## src/rtl/satd_diff_seq.sv

```systemverilog
// Fetches an N x N pixel block, captures the org-cur differences and streams them out in raster order.
// N=4 by default; define SATD_8X8_EN for an 8x8 block.
module satd_diff_seq #(
  parameter int ADDR_W = 12
) (
  input  logic              clk,
  input  logic              rst,
  input  logic              start,
  input  logic [ADDR_W-1:0] base_addr,
  input  logic [ADDR_W-1:0] stride,
  output logic              mem_rd,
  output logic [ADDR_W-1:0] mem_addr,
  input  logic [7:0]        org_data,
  input  logic [7:0]        cur_data,
  output logic              diff_en,
  input  logic [8:0]        diff_in,
  output logic              out_valid,
  input  logic              out_ready,
  output logic [8:0]        out_diff,
  output logic [5:0]        out_idx,
  output logic              out_last,
  output logic              busy,
  output logic              done
);

`ifdef SATD_8X8_EN
  localparam int N = 8;
`else
  localparam int N = 4;
`endif
  localparam int NN = N * N;
  localparam int IW = $clog2(NN);
  localparam int CW = $clog2(N);
  localparam logic [IW-1:0] LAST_IDX = IW'(NN - 1);
  localparam logic [CW-1:0] LAST_COL = CW'(N - 1);

  typedef enum logic [2:0] {S_IDLE, S_FETCH, S_DRAIN, S_OUT, S_DONE} state_t;

  state_t            state, state_nxt;
  logic [ADDR_W-1:0] row_addr;
  logic [ADDR_W-1:0] stride_q;
  logic [IW-1:0]     fidx;
  logic [CW-1:0]     col;
  logic [IW-1:0]     p1_idx, p2_idx;
  logic              p2_vld;
  logic [IW-1:0]     rd_idx;
  logic [8:0]        buffer [NN];

  // The pixel data is not used here; the external difference unit consumes it.
  logic unused_ok;
  assign unused_ok = ^{org_data, cur_data};

  assign busy     = (state != S_IDLE);
  assign done     = (state == S_DONE);
  assign out_idx  = 6'(rd_idx);
  assign out_last = out_valid && (rd_idx == LAST_IDX);

  always_ff @(posedge clk) begin
    if (rst) state <= S_IDLE;
    else     state <= state_nxt;
  end

  always_comb begin
    state_nxt = state;
    case (state)
      S_IDLE:  if (start) state_nxt = S_FETCH;
      S_FETCH: if (fidx == LAST_IDX) state_nxt = S_DRAIN;
      S_DRAIN: if (p2_vld && p2_idx == LAST_IDX) state_nxt = S_OUT;
      S_OUT:   if (out_valid && out_ready && out_last) state_nxt = S_DONE;
      S_DONE:  state_nxt = S_IDLE;
      default: state_nxt = S_IDLE;
    endcase
  end

  always_ff @(posedge clk) begin
    if (rst) begin
      mem_rd    <= 1'b0;
      mem_addr  <= '0;
      row_addr  <= '0;
      stride_q  <= '0;
      fidx      <= '0;
      col       <= '0;
      diff_en   <= 1'b0;
      p1_idx    <= '0;
      p2_vld    <= 1'b0;
      p2_idx    <= '0;
      out_valid <= 1'b0;
      out_diff  <= '0;
      rd_idx    <= '0;
    end else begin
      // diff_en doubles as the first capture stage valid.
      diff_en <= mem_rd;
      p1_idx  <= fidx;
      p2_vld  <= diff_en;
      p2_idx  <= p1_idx;
      case (state)
        S_IDLE: if (start) begin
          mem_rd   <= 1'b1;
          mem_addr <= base_addr;
          row_addr <= base_addr;
          stride_q <= stride;
          fidx     <= '0;
          col      <= '0;
        end
        S_FETCH: if (fidx == LAST_IDX) begin
          mem_rd <= 1'b0;
        end else begin
          fidx <= fidx + 1'b1;
          if (col == LAST_COL) begin
            col      <= '0;
            row_addr <= row_addr + stride_q;
            mem_addr <= row_addr + stride_q;
          end else begin
            col      <= col + 1'b1;
            mem_addr <= mem_addr + 1'b1;
          end
        end
        // First OUT cycle loads sample 0 from the buffer; then advance on each handshake.
        S_OUT: if (!out_valid) begin
          out_valid <= 1'b1;
          rd_idx    <= '0;
          out_diff  <= buffer[0];
        end else if (out_ready) begin
          if (out_last) begin
            out_valid <= 1'b0;
          end else begin
            rd_idx   <= rd_idx + 1'b1;
            out_diff <= buffer[rd_idx + 1'b1];
          end
        end
        S_DONE: rd_idx <= '0;
        default: ;
      endcase
    end
  end

  always_ff @(posedge clk) begin
    if (p2_vld) buffer[p2_idx] <= diff_in;
  end

endmodule

```

## config.mk

```make
export PLATFORM = ihp-sg13g2
export DESIGN_NAME = satd_diff_seq
export DESIGN_NICKNAME = d
export VERILOG_FILES = /design/src/rtl/satd_diff_seq.sv
export SDC_FILE = /design/constraint.sdc
export NUM_CORES = 1
export LEC_CHECK = 0
export BUFFER_PORTS_ARGS = -buffer_cell sg13g2_buf_2
export CAP_MARGIN = 30
export CORE_MARGIN = 20
export CORE_UTILIZATION = 45
export CTS_BUF_LIST = sg13g2_buf_16
export DETAILED_ROUTE_END_ITERATION = 8
export GPL_TIMING_DRIVEN = 0
export PLACE_DENSITY = 0.75
export SLEW_MARGIN = 25
export SYNTH_ARGS = -nofsm -noshare
export SYNTH_HDL_FRONTEND = slang
export SYNTH_SLANG_ARGS = --single-unit
```

## constraint.sdc

```tcl
create_clock -name clk -period 1.3 [get_ports clk]
set_input_delay 0.065 -clock clk [delete_from_list [all_inputs] [get_ports clk]]
set_output_delay 0.065 -clock clk [all_outputs]
set_load 0.02 [all_outputs]
```

==> impl_metrics.tcl <==
set metrics [dict create \
    initial_utilization 0.465 \
    drc 0 \
    cp_slowest_cell "a221oi_1" \
    clock_buffers_created_by_tritoncts 32 \
    timing.critical_path.cells "nor2_2, o21ai_1, a22oi_1, nand3b_1, buf_4, buf_8, a221oi_1, nor2_1, mux2_1, or2_1" \
    metal3WireLength_um 21400 \
    clk_path_buf_depth 3 \
    hold_slack_ns 0.0602 \
    rsz0062_at_grt "yes" \
    grt_pass1_vias 9071 \
    post_synth_main_area_contributors "dfrbpq_1 (53%), mux2_1 (14%), mux4_1 (7.3%)" \
    antenna_cells_inserted 0 \
    netSwitchingFraction 0.236 \
    die_height_um 250 \
    fin_skew_ns 0.00621 \
    grt_antenna_before_repair 0 \
    netlist_top_cells_count "dfrbpq_1 (214), mux2_1 (152), nand2_1 (86)" \
    holdCritPathClass "primary input to flop" \
    timing.rr.end "row_addr[11]$_SDFFE_PP0P_" \
    tap-cell-count 0 \
    pre_cts_ws_ns -0.724 \
    tritoncts_num_sinks 214 \
    post-route-period-util 1.18 \
    arrival_ns 1.66 \
    mappedNetlistArea_um2 19900 \
    crit_fanout 6 \
    synth_cell_type_count 38 \
    ctsRootBufferMaster "buf_16" \
    drt-metal2-wl_um 23200 \
    cp-start-kind "flop" \
    drt_pass1_iterations 4 \
    timing.critical_path.required_ns 1.43 \
    yosys.cell_count.top_type "dfrbpq_1" \
    power.sequential.fraction 0.493 \
    cell_count_after_synthesis 983 \
    synth_ff_type "dfrbpq_1" \
    grtUsagemetal4 0.00336 \
    setup.worst_path.class "flop to flop" \
    switchingPower_mw 4.91 \
    gpl.final_weighted_congestion 0.485 \
    fanout_violations 0 \
    floorplan.io_pins 86 \
    rows 54 \
    timing.rr.start "stride_q[6]$_SDFFE_PP0P_" \
    synth_largest_type_area_fraction 0.526 \
    timing.hold.worst_endpoint "mem_addr[0]$_SDFFE_PP0P_" \
    layout.nets 1516 \
    p_per_area_nw_per_um2 793 \
    vdd_drop_max_uv 17200 \
    n_fill_cell 1989 \
    whs_path_depth 4 \
    dp_hpwl_um 33300 \
    htreeDepth 2 \
    syn_avg_cell_area_um2 20.3 \
    buffer_ports.inserted 58 \
    final_cells 1463 \
    report.final.slew_viol_count 0 \
    worst_max_slew_pin_slew_ns 0.285 \
    die_span_in_x_um 250 \
    setup.worst_path.end_class "flop" \
    slowest_delay_ns 0.23 \
    drv.max_cap_violation_count 0 \
    warnings_from_yosys 1 \
    detailedRoute.firstIterationViolations 625 \
    drive_above_1_share 0.206 \
    worstSkewPairLatency_ns 0.25 \
    gr-max-usage-layer "Metal2" \
    placedCellCount 1317 \
    fp.coreArea_um2 42800 \
    wl_um 46700 \
    reg2reg_depth 10 \
    yosysTopAreaCell "dfrbpq_1" \
    final_core_util 0.612 \
    critical_path.n_buffers_inverters 2 \
    finalSetupViolCount 38 \
    power_leakage_nw 1250 \
    setup.reg_to_reg.worst_slack_ns -0.23 \
    area_growth_pct 31.6 \
    globalRouteOverflowTotal 0 \
    avgRoutedWirePerCell_um 31.9 \
    final.setup.worst_slack_ns -0.232 \
    mean_number_of_vias_per_cell 6.13 \
    grt_first_pass_wirelength_um 68300 \
    total_count_of_hold_check_failures_in_the_final_report 0 \
    die_area_um2 62700 \
    hold_path.startpoint "rst" \
    total_via_count_in_the_routed_design 8964 \
    gr-usage-all-layers 0.0955 \
    power.combinational.fraction 0.235 \
    ys_seq_elements 214 \
    use_metal3 0.162 \
    violated_checks "negative setup slack" \
    critical_path.top_delay_family "compound AO/OA/AOI/OAI gates" \
    synth_sequential_area_ratio 0.526 \
    status "complete, but fails checks" \
    internal_power_mw 15.9 \
    clk_pin_slew_ns 0.03 \
    clkPwrFrac 0.271 \
    detail-route-antenna-nets 0 \
    cts_tree "built" \
    grt_start_max_net_pins 9 \
    worst_slew_margin_rel 0.886 \
    final.min_clock_period_ns 1.53 \
    fmaxAchievable_mhz 653 \
    gr-usage-metal2 0.223 \
    route.metal4.wl_um 2060 \
]
[flip-flops by register name (all words and copies together), names as in the netlist, 2 cells and up]
| register | flops |
|---|---|
| mem_addr | 12 |
| col | 2 |
| buffer | 144 |
| rd_idx | 4 |
| row_addr | 12 |
| p1_idx | 4 |
| stride_q | 12 |
| state | 3 |
| out_diff | 9 |
| p2_idx | 4 |
| fidx | 4 |
[routing by layer]
metal	vias to the layer above	share of wire
Metal5	-	0.0020
Metal4	11	0.044
Metal3	380	0.46
Metal2	4156	0.50
Metal1	4417	-
[tightest hold or removal path: cells and delay by family]
kind / cells / cell delay [ns]
simple gates: 1 / 0.03
buf+inv: 2 / 0.11
compound gates: 1 / 0.06
[final cells by class]
class,instances,area (um^2),area share
plain buffers,77,807,0.0308
multi-input cells,639,8680,0.331
tie cells,216,1570,0.0598
repair buffers,252,2900,0.111
inverters,31,210,0.00803
clock buffers,33,1500,0.0571
flip-flops and latches,214,10500,0.402
clock inverters,1,7.26,0.000277
[cells by family after synthesis]
kind of cell,after synthesis,share of synthesized area
AOI/OAI and AO/OA,158,0.0785
xor gates and xnor gates,24,0.0175
buffers and inverters,128,0.0507
DFF,214,0.526
muxes,190,0.211
other,2,0.000729
and+or+nand+nor,267,0.115
[repair_timing]
action / in CTS / in global routing
hold buffers: 12 / 0
setup buffers: 81 / 49
pin swaps: 79 / 50
setup endpoints to repair: 154 / 145
gates resized for setup: 177 / 89
endpoints found under the hold margin: 12 / 0
[worst max-delay path by stage]
stage,startpoint,to,depth (start not counted)
final,stride_q[6]$_SDFFE_PP0P_,row_addr[11]$_SDFFE_PP0P_,10
after global routing,stride_q[7]$_SDFFE_PP0P_,row_addr[11]$_SDFFE_PP0P_,10
after CTS,row_addr[7]$_SDFFE_PP0P_,row_addr[11]$_SDFFE_PP0P_,11
after detailed placement,rd_idx[0]$_SDFFE_PP0P_,out_diff[1]$_SDFFE_PP0P_,11
after global placement,stride_q[0]$_SDFFE_PP0P_,row_addr[11]$_SDFFE_PP0P_,9
after floorplan,mem_addr[0]$_SDFFE_PP0P_,mem_addr[11]$_SDFFE_PP0P_,10
[power groups by stage]
stage / logic (mW) / clock network [mW] / registers, mW
CTS: 4.39 / 5.66 / 10.2
finish: 4.89 / 5.64 / 10.3
detailed placement: 3.32 / 0 / 10.2
global route: 5.22 / 5.88 / 10.3
floorplan: 2.22 / 0 / 10.2
global placement: 3.08 / 0 / 10.2
[cells in the final DEF (no fill, tap or decap), types with 3 or more instances in the layout]
cell type      netlist  routed
dfrbpq_1           214     183
buf_8                3      34
inv_2                0       4
dlygate4sd3_1        0      12
nor4_2               0       3
o21ai_1             55      55
nand3b_1             5       5
a221oi_1             9       9
nand4_1             10      10
nor2_1              54      46
nand3_1             26      26
or3_1                6       6
nor2_2               5      13
mux4_1              38      38
a21oi_2              4      20
or2_1                5       5
a21o_1              10      10
buf_1               70     155
nor3_2               2      10
buf_16               0      42
inv_1               30      24
a22oi_1             13      13
and2_1              10       6
nand2b_1             7       6
buf_2               17     101
tiehi                1     214
and2_2               0       4
dfrbpq_2             0      31
a21oi_1             67      51
xnor2_1             20      20
xor2_1               4       4
nor2b_1             18      18
mux2_1             152     152
nand2_1             86      72
nor3_1              21      13
buf_4                7      18
nand2_2              0      14
[metrics by stage]
stage	cell area (um^2)	power, mW	setup TNS, ns
finish	26200	20.8	-4.02
CTS	25700	20.2	-2.34
detailed placement	22500	13.5	-25.28
floorplan	21500	12.4	-0.236
global placement	22000	13.3	-6.13
global route	26200	21.4	-6.29
(Power assumes the default switching activity.)
